This design was run with modified .lib files in place of the original ASAP7 PDK's. Gate delays, capacitances and power were changed (see the excerpt below), so these are not the results of the original ASAP7. The PDK's .lef, .gds and wire RC files are unchanged.

### config.mk
export PLATFORM = asap7
export DESIGN_NAME = morse_timing_decoder
export DESIGN_NICKNAME = d
export VERILOG_FILES = /design/src/rtl/morse_timing_decoder.sv
export SDC_FILE = /design/constraint.sdc
export NUM_CORES = 1
export LEC_CHECK = 0
export BUFFER_PORTS_ARGS = -buffer_cell BUFx2_ASAP7_75t_R
export CELL_PAD_IN_SITES_DETAIL_PLACEMENT = 1
export CELL_PAD_IN_SITES_GLOBAL_PLACEMENT = 1
export CORE_MARGIN = 1
export CORE_UTILIZATION = 48
export CORNER = WC
export CTS_BUF_LIST = BUFx8_ASAP7_75t_R BUFx16f_ASAP7_75t_R
export DETAILED_ROUTE_END_ITERATION = 7
export GPL_TIMING_DRIVEN = 1
export PLACE_DENSITY = 0.83
export SYNTH_ARGS = -nofsm -noshare
export SYNTH_HDL_FRONTEND = slang
export SYNTH_SLANG_ARGS = --single-unit
export WC_NLDM_LIB_FILES = /design/modified/asap7sc7p5t_AO_RVT_SS_nldm_211120.lib /design/modified/asap7sc7p5t_INVBUF_RVT_SS_nldm_220122.lib /design/modified/asap7sc7p5t_OA_RVT_SS_nldm_211120.lib /design/modified/asap7sc7p5t_SIMPLE_RVT_SS_nldm_211120.lib /design/modified/asap7sc7p5t_SEQ_RVT_SS_nldm_220123.lib
### constraint.sdc
# times in ps, capacitances in fF
create_clock -name clk -period 620 [get_ports clk]
set_input_delay 31 -clock clk [delete_from_list [all_inputs] [get_ports clk]]
set_output_delay 31 -clock clk [all_outputs]
set_load 3 [all_outputs]
### src/rtl/morse_timing_decoder.sv
// morse_timing_decoder: tick-sampled Morse key decoder emitting 6-bit character codes.
// Optional word-space code (31) enabled by `define MORSE_WORD_GAP_EN.
module morse_timing_decoder #(
  parameter int CNT_W      = 8,
  parameter int DASH_MIN   = 3,
  parameter int LETTER_GAP = 3,
  parameter int WORD_GAP   = 7,
  parameter int MAX_SYM    = 5
) (
  input  logic       clk,
  input  logic       reset,
  input  logic       tick,
  input  logic       key,
  output logic [5:0] letter,
  output logic       letter_valid,
  output logic [2:0] sym_count
);
`ifdef MORSE_WORD_GAP_EN
  localparam bit WG_EN = 1'b1;
`else
  localparam bit WG_EN = 1'b0;
`endif
  typedef enum logic [1:0] {IDLE, MARK, SPACE} state_t;
  state_t             r_state;
  logic [CNT_W-1:0]   r_cnt;
  logic [MAX_SYM-1:0] r_sym;
  logic [3:0]         r_len;
  logic               r_err;
  logic               r_wact;
  logic [CNT_W-1:0]   w_cnt_inc;
  logic               w_dash;
  logic               w_full;
  logic               w_gap_done;
  logic               w_word_done;
  logic [5:0]         w_pat;
  logic [5:0]         w_code;
  assign w_cnt_inc   = (&r_cnt) ? r_cnt : r_cnt + 1'b1;
  assign w_dash      = r_cnt >= CNT_W'(DASH_MIN);
  assign w_full      = r_len == 4'(MAX_SYM);
  assign w_gap_done  = w_cnt_inc >= CNT_W'(LETTER_GAP);
  assign w_word_done = WG_EN && r_wact && (w_cnt_inc >= CNT_W'(WORD_GAP));
  assign sym_count   = r_len[2:0];
  // Rebuild arrival order MSB-first behind a leading 1 so each length has its own code space.
  always_comb begin
    w_pat = 6'd1;
    for (int i = 0; i < 5; i++)
      if (4'(i) < r_len) w_pat = {w_pat[4:0], r_sym[i]};
    case (w_pat)
      6'b000101: w_code = 6'd1;
      6'b011000: w_code = 6'd2;
      6'b011010: w_code = 6'd3;
      6'b001100: w_code = 6'd4;
      6'b000010: w_code = 6'd5;
      6'b010010: w_code = 6'd6;
      6'b001110: w_code = 6'd7;
      6'b010000: w_code = 6'd8;
      6'b000100: w_code = 6'd9;
      6'b010111: w_code = 6'd10;
      6'b001101: w_code = 6'd11;
      6'b010100: w_code = 6'd12;
      6'b000111: w_code = 6'd13;
      6'b000110: w_code = 6'd14;
      6'b001111: w_code = 6'd15;
      6'b010110: w_code = 6'd16;
      6'b011101: w_code = 6'd17;
      6'b001010: w_code = 6'd18;
      6'b001000: w_code = 6'd19;
      6'b000011: w_code = 6'd20;
      6'b001001: w_code = 6'd21;
      6'b010001: w_code = 6'd22;
      6'b001011: w_code = 6'd23;
      6'b011001: w_code = 6'd24;
      6'b011011: w_code = 6'd25;
      6'b011100: w_code = 6'd26;
      6'b111111: w_code = 6'd32;
      6'b101111: w_code = 6'd33;
      6'b100111: w_code = 6'd34;
      6'b100011: w_code = 6'd35;
      6'b100001: w_code = 6'd36;
      6'b100000: w_code = 6'd37;
      6'b110000: w_code = 6'd38;
      6'b111000: w_code = 6'd39;
      6'b111100: w_code = 6'd40;
      6'b111110: w_code = 6'd41;
      default:   w_code = 6'd63;
    endcase
    if (r_err || r_len > 4'd5) w_code = 6'd63;
  end
  always_ff @(posedge clk) begin
    if (reset) begin
      r_state      <= IDLE;
      r_cnt        <= '0;
      r_sym        <= '0;
      r_len        <= '0;
      r_err        <= 1'b0;
      r_wact       <= 1'b0;
      letter       <= '0;
      letter_valid <= 1'b0;
    end else begin
      letter_valid <= 1'b0;
      if (tick) begin
        case (r_state)
          IDLE: begin
            if (key) begin
              r_state <= MARK;
              r_cnt   <= CNT_W'(1);
              r_wact  <= 1'b0;
            end else if (w_word_done) begin
              letter       <= 6'd31;
              letter_valid <= 1'b1;
              r_wact       <= 1'b0;
            end else if (r_wact) begin
              r_cnt <= w_cnt_inc;
            end
          end
          MARK: begin
            if (key) begin
              r_cnt <= w_cnt_inc;
            end else begin
              r_state <= SPACE;
              r_cnt   <= CNT_W'(1);
              if (w_full) begin
                r_err <= 1'b1;
              end else begin
                r_sym <= r_sym | (MAX_SYM'(w_dash) << r_len);
                r_len <= r_len + 1'b1;
              end
            end
          end
          SPACE: begin
            if (key) begin
              r_state <= MARK;
              r_cnt   <= CNT_W'(1);
            end else if (w_gap_done) begin
              r_state      <= IDLE;
              r_cnt        <= w_cnt_inc;
              letter       <= w_code;
              letter_valid <= 1'b1;
              r_sym        <= '0;
              r_len        <= '0;
              r_err        <= 1'b0;
              r_wact       <= WG_EN;
            end else begin
              r_cnt <= w_cnt_inc;
            end
          end
          default: r_state <= IDLE;
        endcase
      end
    end
  end
endmodule

### asap7_excerpts/config.mk
# Excerpt of asap7/config.mk
# A value set with ?= is a default, which the design's own settings replace.
export DONT_USE_CELLS          = *x1p*_ASAP7* *xp*_ASAP7*
export DONT_USE_CELLS          += SDF* ICG*
export MIN_ROUTING_LAYER       ?= M2
export MIN_CLK_ROUTING_LAYER   ?= M4
export MAX_ROUTING_LAYER       ?= M7
### asap7_excerpts/tech.lef
# Excerpt of asap7/lef/asap7_tech_1x_201209.lef
LAYER M2
  TYPE ROUTING ;
  DIRECTION HORIZONTAL ;
  WIDTH 0.018 ;
  PITCH 0.045 0.036 ;
END M2
LAYER M3
  TYPE ROUTING ;
  DIRECTION VERTICAL ;
  PITCH 0.036 ;
  WIDTH 0.018 ;
END M3
LAYER M4
  TYPE ROUTING ;
  DIRECTION HORIZONTAL ;
  PITCH 0.048 ;
  WIDTH 0.024 ;
END M4
LAYER M5
  TYPE ROUTING ;
  DIRECTION VERTICAL ;
  PITCH 0.048 ;
  WIDTH 0.024 ;
END M5
LAYER M6
  TYPE ROUTING ;
  DIRECTION HORIZONTAL ;
  PITCH 0.064 ;
  WIDTH 0.032 ;
END M6
LAYER M7
  TYPE ROUTING ;
  DIRECTION VERTICAL ;
  PITCH 0.064 ;
  WIDTH 0.032 ;
  TYPE ROUTING ;
  DIRECTION VERTICAL ;
END M7
# Excerpt of asap7/lef/asap7sc7p5t_28_R_1x_220121a.lef
SITE asap7sc7p5t
  CLASS CORE ;
  SIZE 0.054 BY 0.270 ;
END asap7sc7p5t
### asap7_excerpts/setRC.tcl
# Excerpt of asap7/setRC.tcl
# Resistance in kohm and capacitance in fF, per um of wire. Final timing uses extracted values instead.
set_layer_rc -layer M2 -resistance 4.62311E-02 -capacitance 1.84542E-01
set_layer_rc -layer M3 -resistance 3.63251E-02 -capacitance 1.53955E-01
set_layer_rc -layer M4 -resistance 2.03083E-02 -capacitance 1.89434E-01
set_layer_rc -layer M5 -resistance 1.93005E-02 -capacitance 1.71593E-01
set_layer_rc -layer M6 -resistance 1.18619E-02 -capacitance 1.76146E-01
set_layer_rc -layer M7 -resistance 1.25311E-02 -capacitance 1.47030E-01
set_wire_rc -signal -resistance 3.23151E-02 -capacitance 1.73323E-01
set_wire_rc -clock -resistance 5.13971E-02 -capacitance 1.44549E-01
### asap7_excerpts/modified/cells.lib
/* Modified .lib (not the original ASAP7 values) */
/* An excerpt, not the whole library; the values are the modified ones that the flow read. Cells:
   for some kinds of gate, the type with the most total area after synthesis. Some cells of the
   worst setup path after synthesis are included. Delay tables are given for some arcs of that path,
   cut to the rows and columns near its slews and loads. Where several tables fit an arc's edges,
   the slowest sets its delay; tables that set no delay on this path are left out. Further tables
   are examples, with their first few index points only. Units and nominal conditions, the same in
   each file, are given once. Other cells, attributes and tables are omitted. */
/* /design/modified/asap7sc7p5t_AO_RVT_SS_nldm_211120.lib (modified) */
library (asap7sc7p5t_AO_RVT_SS_nldm_211120) {
  delay_model : table_lookup;
  capacitive_load_unit (1,ff);
  leakage_power_unit : "1pW";
  time_unit : "1ps";
  voltage_unit : "1V";
  nom_voltage : 0.63;
  lu_table_template (delay_template_7x7_x1) {
    variable_1 : input_net_transition;
    variable_2 : total_output_net_capacitance;
  }
  power_lut_template (power_template_7x7_x1) {
    variable_1 : input_transition_time;
    variable_2 : total_output_net_capacitance;
  }
  cell (AO21x1_ASAP7_75t_R) {
    area : 0.08748;
    leakage_power () {
      value : 1276.46;
    }
    pin (Y) {
      direction : output;
      function : "(A1 * A2) + (B)";
      internal_power () {
        related_pin : "B";
        when : "(!A1 * !A2)";
        rise_power (power_template_7x7_x1) {
          index_1 ("5, 10");
          index_2 ("0.72, 1.44, 2.88");
          values ( \
            "0.104035, 0.107448, 0.110056", \
            "0.101021, 0.104566, 0.107421" \
          );
        }
      }
    }
    pin (A1) {
      direction : input;
      capacitance : 0.499071;
    }
    pin (A2) {
      direction : input;
      capacitance : 0.512404;
    }
    pin (B) {
      direction : input;
      capacitance : 0.513267;
    }
  }
  cell (AOI221x1_ASAP7_75t_R) {
    area : 0.20412;
    pin (Y) {
      direction : output;
      function : "(!A1 * !B1 * !C) + (!A1 * !B2 * !C) + (!A2 * !B1 * !C) + (!A2 * !B2 * !C)";
      timing () {
        related_pin : "B1";
        timing_sense : negative_unate;
        timing_type : combinational;
        when : "(A1 * !A2 * B2 * !C)";
        cell_rise (delay_template_7x7_x1) {
          index_1 ("10, 20, 40, 80");
          index_2 ("1.44, 2.88, 5.76");
          values ( \
            "29.9057, 44.7467, 74.2314", \
            "32.4455, 47.3134, 76.8723", \
            "37.3968, 52.3117, 81.9719", \
            "44.4746, 61.8638, 91.603" \
          );
        }
      }
    }
    pin (A1) {
      direction : input;
      capacitance : 0.796257;
    }
    pin (A2) {
      direction : input;
      capacitance : 0.752456;
    }
    pin (B1) {
      direction : input;
      capacitance : 0.79747;
    }
    pin (B2) {
      direction : input;
      capacitance : 0.758766;
    }
    pin (C) {
      direction : input;
      capacitance : 0.792122;
    }
  }
}
/* /design/modified/asap7sc7p5t_INVBUF_RVT_SS_nldm_220122.lib (modified) */
library (asap7sc7p5t_INVBUF_RVT_SS_nldm_211120) {
  lu_table_template (delay_template_7x7_x1) {
    variable_1 : input_net_transition;
    variable_2 : total_output_net_capacitance;
  }
  cell (BUFx2_ASAP7_75t_R) {
    area : 0.0729;
    leakage_power () {
      value : 2300.8;
    }
    pin (Y) {
      direction : output;
      function : "A";
    }
    pin (A) {
      direction : input;
      capacitance : 0.36468;
    }
  }
  cell (BUFx6f_ASAP7_75t_R) {
    area : 0.1458;
    pin (Y) {
      direction : output;
      function : "A";
      timing () {
        related_pin : "A";
        timing_sense : positive_unate;
        timing_type : combinational;
        cell_fall (delay_template_7x7_x1) {
          index_1 ("20, 40, 80");
          index_2 ("2.88, 5.76");
          values ( \
            "40.3315, 45.0695", \
            "49.9643, 54.7347", \
            "64.149, 69.278" \
          );
        }
      }
    }
    pin (A) {
      direction : input;
      capacitance : 0.805853;
    }
  }
  cell (INVx1_ASAP7_75t_R) {
    area : 0.04374;
    leakage_power () {
      value : 1180.95;
    }
    pin (Y) {
      direction : output;
      function : "!A";
      timing () {
        related_pin : "A";
        timing_sense : negative_unate;
        timing_type : combinational;
        cell_rise (delay_template_7x7_x1) {
          index_1 ("5, 10");
          index_2 ("0.72, 1.44");
          values ( \
            "8.94243, 13.161", \
            "10.535, 14.7826" \
          );
        }
      }
    }
    pin (A) {
      direction : input;
      capacitance : 0.607704;
    }
  }
}
/* /design/modified/asap7sc7p5t_OA_RVT_SS_nldm_211120.lib (modified) */
library (asap7sc7p5t_OA_RVT_SS_nldm_211120) {
  lu_table_template (delay_template_7x7_x1) {
    variable_1 : input_net_transition;
    variable_2 : total_output_net_capacitance;
  }
  power_lut_template (power_template_7x7_x1) {
    variable_1 : input_transition_time;
    variable_2 : total_output_net_capacitance;
  }
  cell (OA211x2_ASAP7_75t_R) {
    area : 0.11664;
    leakage_power () {
      value : 3097.71;
    }
    pin (Y) {
      direction : output;
      function : "(A1 * B * C) + (A2 * B * C)";
      internal_power () {
        related_pin : "C";
        when : "(!A1 * A2 * B)";
        rise_power (power_template_7x7_x1) {
          index_1 ("5, 10");
          index_2 ("1.44, 2.88, 5.76");
          values ( \
            "0.165835, 0.17018, 0.176359", \
            "0.165055, 0.169413, 0.17565" \
          );
        }
      }
    }
    pin (A1) {
      direction : input;
      capacitance : 0.461568;
    }
    pin (A2) {
      direction : input;
      capacitance : 0.491031;
    }
    pin (B) {
      direction : input;
      capacitance : 0.372241;
    }
    pin (C) {
      direction : input;
      capacitance : 0.382659;
    }
  }
  cell (OA22x2_ASAP7_75t_R) {
    area : 0.1458;
    pin (Y) {
      direction : output;
      function : "(A1 * B1) + (A1 * B2) + (A2 * B1) + (A2 * B2)";
      timing () {
        related_pin : "B1";
        timing_sense : positive_unate;
        timing_type : combinational;
        when : "(A1 * !A2 * !B2)";
        cell_fall (delay_template_7x7_x1) {
          index_1 ("10, 20");
          index_2 ("1.44, 2.88");
          values ( \
            "35.5383, 40.4374", \
            "37.7179, 42.6138" \
          );
        }
      }
    }
    pin (A1) {
      direction : input;
      capacitance : 0.515619;
    }
    pin (A2) {
      direction : input;
      capacitance : 0.554532;
    }
    pin (B1) {
      direction : input;
      capacitance : 0.469965;
    }
    pin (B2) {
      direction : input;
      capacitance : 0.523607;
    }
  }
}
/* /design/modified/asap7sc7p5t_SIMPLE_RVT_SS_nldm_211120.lib (modified) */
library (asap7sc7p5t_SIMPLE_RVT_SS_nldm_211120) {
  lu_table_template (delay_template_7x7_x1) {
    variable_1 : input_net_transition;
    variable_2 : total_output_net_capacitance;
  }
  cell (AND2x2_ASAP7_75t_R) {
    area : 0.08748;
    leakage_power () {
      value : 1806.77;
    }
    pin (Y) {
      direction : output;
      function : "(A * B)";
      timing () {
        related_pin : "B";
        timing_sense : positive_unate;
        timing_type : combinational;
        cell_fall (delay_template_7x7_x1) {
          index_1 ("20, 40, 80");
          index_2 ("1.44, 2.88");
          values ( \
            "27.304, 31.1116", \
            "33.1369, 36.8748", \
            "42.1615, 46.2427" \
          );
        }
      }
    }
    pin (A) {
      direction : input;
      capacitance : 0.438546;
    }
    pin (B) {
      direction : input;
      capacitance : 0.48058;
    }
  }
  cell (MAJx2_ASAP7_75t_R) {
    area : 0.13122;
    leakage_power () {
      value : 3686.19;
    }
    pin (Y) {
      direction : output;
      function : "(A * B) + (A * C) + (B * C)";
      timing () {
        related_pin : "A";
        timing_sense : positive_unate;
        timing_type : combinational;
        cell_rise (delay_template_7x7_x1) {
          index_1 ("5, 10");
          index_2 ("1.44, 2.88, 5.76");
          values ( \
            "31.71, 37.5995, 47.7984", \
            "33.2354, 39.1085, 49.3198" \
          );
        }
      }
    }
    pin (A) {
      direction : input;
      capacitance : 0.46138;
    }
    pin (B) {
      direction : input;
      capacitance : 0.868371;
    }
    pin (C) {
      direction : input;
      capacitance : 0.732575;
    }
  }
  cell (NAND2x1_ASAP7_75t_R) {
    area : 0.08748;
    leakage_power () {
      value : 1111.69;
    }
    pin (Y) {
      direction : output;
      function : "(!A) + (!B)";
    }
    pin (A) {
      direction : input;
      capacitance : 0.758417;
    }
    pin (B) {
      direction : input;
      capacitance : 0.758044;
    }
  }
  cell (NAND2x2_ASAP7_75t_R) {
    area : 0.1458;
    pin (Y) {
      direction : output;
      function : "(!A) + (!B)";
      timing () {
        related_pin : "A";
        timing_sense : negative_unate;
        timing_type : combinational;
        cell_fall (delay_template_7x7_x1) {
          index_1 ("40, 80, 160, 320");
          index_2 ("1.44, 2.88, 5.76");
          values ( \
            "23.8758, 29.3979, 39.003", \
            "30.3337, 37.5415, 49.4432", \
            "37.5894, 47.8973, 63.7152", \
            "43.8611, 58.7474, 81.9102" \
          );
        }
      }
    }
    pin (A) {
      direction : input;
      capacitance : 1.4688;
    }
    pin (B) {
      direction : input;
      capacitance : 1.56698;
    }
  }
  cell (NOR2x1_ASAP7_75t_R) {
    area : 0.08748;
    leakage_power () {
      value : 2177.57;
    }
    pin (Y) {
      direction : output;
      function : "(!A * !B)";
      timing () {
        related_pin : "A";
        timing_sense : negative_unate;
        timing_type : combinational;
        cell_rise (delay_template_7x7_x1) {
          index_1 ("5, 10, 20");
          index_2 ("0.72, 1.44, 2.88");
          values ( \
            "17.0125, 22.6857, 33.9081", \
            "19.0037, 24.7189, 35.9874", \
            "22.4507, 28.2086, 39.5457" \
          );
        }
      }
    }
    pin (A) {
      direction : input;
      capacitance : 0.714556;
    }
    pin (B) {
      direction : input;
      capacitance : 0.726297;
    }
  }
  cell (OR2x2_ASAP7_75t_R) {
    area : 0.08748;
    pin (Y) {
      direction : output;
      function : "(A) + (B)";
      timing () {
        related_pin : "B";
        timing_sense : positive_unate;
        timing_type : combinational;
        cell_fall (delay_template_7x7_x1) {
          index_1 ("10, 20");
          index_2 ("1.44, 2.88, 5.76");
          values ( \
            "38.8494, 44.4892, 53.7877", \
            "41.8985, 47.5515, 56.8518" \
          );
        }
      }
    }
    pin (A) {
      direction : input;
      capacitance : 0.41154;
    }
    pin (B) {
      direction : input;
      capacitance : 0.423534;
    }
  }
  cell (OR3x1_ASAP7_75t_R) {
    area : 0.08748;
    leakage_power () {
      value : 2006.91;
    }
    pin (Y) {
      direction : output;
      function : "(A) + (B) + (C)";
    }
    pin (A) {
      direction : input;
      capacitance : 0.477786;
    }
    pin (B) {
      direction : input;
      capacitance : 0.444486;
    }
    pin (C) {
      direction : input;
      capacitance : 0.444939;
    }
  }
  cell (XNOR2x2_ASAP7_75t_R) {
    area : 0.16038;
    leakage_power () {
      value : 4657.54;
    }
    pin (Y) {
      direction : output;
      function : "(A * B) + (!A * !B)";
      timing () {
        related_pin : "A";
        timing_sense : positive_unate;
        timing_type : combinational;
        when : "B";
        cell_rise (delay_template_7x7_x1) {
          index_1 ("5, 10, 20");
          index_2 ("1.44, 2.88, 5.76");
          values ( \
            "38.6711, 45.8078, 58.1389", \
            "40.276, 47.4152, 59.7475", \
            "43.439, 50.5652, 62.9014" \
          );
        }
      }
    }
    pin (A) {
      direction : input;
      capacitance : 0.75784;
    }
    pin (B) {
      direction : input;
      capacitance : 0.721384;
    }
  }
}
/* /design/modified/asap7sc7p5t_SEQ_RVT_SS_nldm_220123.lib (modified) */
library (asap7sc7p5t_SEQ_RVT_SS_nldm_220123) {
  lu_table_template (delay_template_7x7) {
    variable_1 : input_net_transition;
    variable_2 : total_output_net_capacitance;
  }
  power_lut_template (passive_power_template_7x1) {
    variable_1 : input_transition_time;
  }
  cell (DFFHQNx1_ASAP7_75t_R) {
    area : 0.2916;
    leakage_power () {
      value : 5383.49;
    }
    pin (QN) {
      direction : output;
      function : "IQN";
      timing () {
        related_pin : "CLK";
        timing_sense : non_unate;
        timing_type : rising_edge;
        cell_fall (delay_template_7x7) {
          index_1 ("5, 10, 20");
          index_2 ("1.44, 2.88");
          values ( \
            "95.0193, 111.105", \
            "97.2439, 113.346", \
            "101.695, 117.785" \
          );
        }
      }
    }
    pin (CLK) {
      direction : input;
      capacitance : 0.375176;
      internal_power () {
        when : "(!D * !QN)";
        fall_power (passive_power_template_7x1) {
          index_1 ("5, 10, 20");
          values ( \
            "0.767213, 0.763638, 0.756673" \
          );
        }
      }
    }
    pin (D) {
      direction : input;
      capacitance : 0.44077;
    }
    ff (IQN,IQNN) {
      clocked_on : "CLK";
      next_state : "!D";
    }
  }
}
The following results are with the modified .lib, not the original.
== Use of the excerpt's cells after synthesis ==
Instances and area
  DFFHQNx1: count 27, total area 7.873 µm²
  OA211x2: count 19, total area 2.216 µm²
  AO21x1: count 24, total area 2.100 µm²
  OR3x1: count 19, total area 1.662 µm²
  BUFx2: count 21, total area 1.531 µm²
  NAND2x1: count 17, total area 1.487 µm²
  AND2x2: count 16, total area 1.400 µm²
  INVx1: count 28, total area 1.225 µm²
  NOR2x1: count 14, total area 1.225 µm²
  BUFx6f: count 6, total area 0.875 µm²
  OR2x2: count 9, total area 0.787 µm²
  XNOR2x2: count 4, total area 0.642 µm²
  AOI221x1: count 3, total area 0.612 µm²
  NAND2x2: count 3, total area 0.437 µm²
  OA22x2: count 2, total area 0.292 µm²
  MAJx2: count 1, total area 0.131 µm²
  other types (18): count 91, total area 10.512 µm²
  total: count 304, total area 35.007 µm²

== Slew, load and delay along the worst setup path after synthesis ==
Ideal clock, no wire load.
Launch
  path type: register -> register
  clock arrival at the launching flip-flop: 0.0 ps
Arcs
  DFFHQNx1: timing arc CLK -> QN, edges rise -> fall, slew at the input 0.0 ps, fanout 4, output load 2.66 fF, arc delay 106.4 ps
  BUFx6f: timing arc A -> Y, edges fall -> fall, slew at the input 64.8 ps, fanout 10, output load 5.53 fF, arc delay 63.4 ps
  AND2x2: timing arc B -> Y, edges fall -> fall, slew at the input 26.2 ps, fanout 1, output load 0.41 fF, arc delay 26.4 ps
  AO32x1: timing arc A3 -> Y, edges fall -> fall, slew at the input 8.7 ps, fanout 2, output load 1.27 fF, arc delay 53.6 ps
  AOI221x1: timing arc B1 -> Y, edges fall -> rise, slew at the input 26.1 ps, fanout 9, output load 5.13 fF, arc delay 72.0 ps
  NAND2x2: timing arc A -> Y, edges rise -> fall, slew at the input 131.5 ps, fanout 7, output load 3.63 fF, arc delay 47.9 ps
  OA33x2: timing arc A3 -> Y, edges fall -> fall, slew at the input 51.8 ps, fanout 1, output load 0.47 fF, arc delay 59.1 ps
  OA22x2: timing arc B1 -> Y, edges fall -> fall, slew at the input 19.0 ps, fanout 1, output load 0.42 fF, arc delay 34.0 ps
  OR2x2: timing arc B -> Y, edges fall -> fall, slew at the input 12.3 ps, fanout 1, output load 0.45 fF, arc delay 35.7 ps
  AO32x1: timing arc A1 -> Y, edges fall -> fall, slew at the input 13.9 ps, fanout 1, output load 0.80 fF, arc delay 46.7 ps
  BUFx6f: timing arc A -> Y, edges fall -> fall, slew at the input 21.1 ps, fanout 1, output load 0.44 fF, arc delay 36.8 ps
At the end point
  arrival: 581.9 ps
  data required time: 609.3 ps
  slack: 27.3 ps

The following results are with the modified .lib, not the original.
==> reports/metrics.csv <==
stage,metric,value,unit
status,status,completed,
routing,Routed Antenna Nets,0,
placement,"Cell Area, Placed",36.8,um^2
routing,Post-Route WL,772,um
clocking,TritonCTS buffer count,3,
logic_synthesis,most area-consuming cells after synthesis,"DFFHQNx1 (22%), OA211x2 (6.3%), AO21x1 (6.0%), OR3x1 (4.7%), OA21x2 (4.7%)",
power,Power Total,0.122,mW
worst_setup_path,CP required,710,ps
power,power density over cell area,3200,mW/mm^2
logic_synthesis,Synth Flop Type,DFFHQNx1,
worst_setup_path,Crit. Startpoint,r_len[3],
min_path,worst hold path startpoint,tick,
logic_synthesis,syn nets,308,
logic_synthesis,ys async rst share,0,%
worst_setup_path,Crit. End Element,flip-flop,
routing,DRC Markers,0,
sta,Fmax,1.67,GHz
routing,total via count in the routed design,2704,
finish,synth-to-layout area growth,8.50,%
logic_synthesis,Commonest cells post-synth,"INVx1 (28), DFFHQNx1 (27), AO21x1 (24), BUFx2 (21)",
placement,GP Congestion,0.580,
clocking,Worst-path clk slew,35,ps
logic_synthesis,"Avg Cell Area, Syn",0.115,um^2
logic_synthesis,Synth Cell Area,35.0,um^2
clocking,CTS tree,built,
floorplan,DIE HEIGHT,10.5,um
floorplan,Boundary Pins,14,
worst_setup_path,crit path kind,flip-flop to flip-flop,
sta,Max Transition Viols Final,0,
power,worst vdd ir,1.37,mV
worst_setup_path,crit path launch type,flip-flop,
logic_synthesis,top cell type's share of synthesized area,22.5,%
sta,Tmin final,600,ps
floorplan,Total Die Area,111,um^2
sta,crit share post-route,96.8,%
finish,Final #Nets,311,
floorplan,# rows,31,
clocking,H-tree lvl count,1,
sta,final hold viol count,0,
sta,RSZ-0062 raised after global routing,no,
worst_setup_path,crit-path max FO,7,
clocking,CTS Root Cell,BUFx8,
routing,Starting DRT DRC Count,79,
finish,Filler Cell Count,506,
clocking,worst skew pair latency,92,ps
sta,clock skew,3.89,ps
worst_setup_path,"Arr. time, crit path",690,ps
worst_setup_path,Worst R2R Start,r_len[3],
logic_synthesis,number of synthesized register bits,27,
logic_synthesis,distinct cell type count after synthesis,34,
finish,ANT cells,0,
sta,Max-slew headroom,58.2,%
sta,Final setup viols,0,
global_routing,vias in the first global route,2604,
placement,port buffer count,13,
floorplan,core box area,71.0,um^2
logic_synthesis,most common cell in the netlist,INVx1,
global_routing,largest net degree at the start of global routing,15,
sta,Setup TNS Final,0,ps
sta,Worst-Margin Slew,134,ps
logic_synthesis,Syn Inst Count,304,
routing,Initial DRT Pass Iterations,4,
routing,vias per cell,7.35,
finish,Final Cell Area,38.0,um^2
global_routing,first-pass GRT wire length,1270,um
min_path,Hold WC Path Type,input pin to flip-flop,
logic_synthesis,synth warn,1,
finish,share of post-route cells with drive strength above 1,36.6,%
placement,DP HPWL,610,um
floorplan,Die W,10.5,um
global_routing,"Remaining Overflow, GRT",0,
power,leakage,728,nW
logic_synthesis,register area share after synthesis,22.5,%
global_routing,GRT Util Overall,8.70,%
run,Max-Cap Viols,0,
sta,Hold Slack,6.56,ps
clocking,clock sinks,27,
floorplan,Initial Util,49.3,%
clocking,clock buffer depth,2,
logic_synthesis,top cell type by total area after synthesis,DFFHQNx1,
routing,WL/cell,2.10,um
-- flip-flops by register name, indices dropped and copies added (netlist names) --
signal / count
letter_valid: 1
letter: 6
r_err: 1
r_cnt: 8
r_state: 2
r_len: 4
r_sym: 5
-- placed cells by master, fill, tap and decap left out, types with 5 or more instances in the layout --
cell and instances:
AO221x1 8, AND4x1 7, INVx1 28, AND3x1 10
AO32x1 5, OA211x2 19, NAND2x1 17, BUFx6f 15
OAI21x1 9, AOI21x1 5, NOR2x1 14, BUFx2 14
OR2x2 9, DFFHQNx1 26, OA21x2 16, AO21x1 24
OR4x1 11, AND2x2 16, OR3x1 19
-- worst paths after layout --
check | endpoint | slack (ps) | cells past startpoint
worst max-delay path | letter[2] | 20 | 9
worst max register to register | letter[2] | 20 | 9
worst min-delay path | r_state[1] | 7 | 3
worst min register to register | letter[5] | 107 | 1
-- critical path, cell delays in order, from the launching register on --
cell and delay (ps):
DFFHQNx2 136, BUFx6f 60, OA211x2 50, OA211x2 54, AO211x2 57, AO211x2 57, AO221x1 57, OA211x2 48
OR2x2 37, OA211x2 41
-- area by class of cell --
cell class	instances	area, um^2	area share [%]
Inverter	30	1.34	3.53
Multi-Input combinational cell	216	23.0	60.7
Sequential cell	27	7.89	20.8
Timing Repair Buffer	29	3.21	8.45
Tap cell	62	1.81	4.76
Clock buffer	4	0.700	1.84
-- power by group --
group	leakage, nW	internal (mW)	switching (mW)	total [mW]
Clock	16.1	0.0292	0.0108	0.0400
Sequential	117	0.0695	0.000566	0.0701
Combinational	595	0.00582	0.00507	0.0115
-- metrics by stage --
stage                     utilization [%]  setup slack [ps]  instances
after floorplan                         -              27.3        304
after global placement               51.8              23.5        360
after detailed placement             51.8              9.90        360
after CTS                            52.9              5.78        365
after global routing                 53.5              7.68        368
final                                53.5              19.8        368
-- cells by family after synthesis --
kind of cell | Yosys count | synth area share (%)
adder cells (fa/ha/maj) | 1 | 0.375
AO/OA/AOI/OAI | 103 | 35.1
AND/OR/NAND/NOR | 108 | 28.5
XOR/XNOR | 4 | 1.83
flip-flops | 27 | 22.5
buffers and inverters | 61 | 11.7
-- what timing repair did --
item,4_1_cts,5_1_grt
endpoints found under the setup margin,0,3
endpoints found under the hold margin,3,0
setup buffers,0,3
resized for setup,0,1
hold buffers,1,0
-- routing by layer --
| layer | wire [um] | global-route usage, % |
|---|---|---|
| M7 | 0 | 0 |
| M6 | 0 | 0 |
| M5 | 7 | 0.912 |
| M4 | 54 | 1.68 |
| M3 | 400 | 18.8 |
| M2 | 309 | 20.2 |
Power figures use the tool's default switching activity.
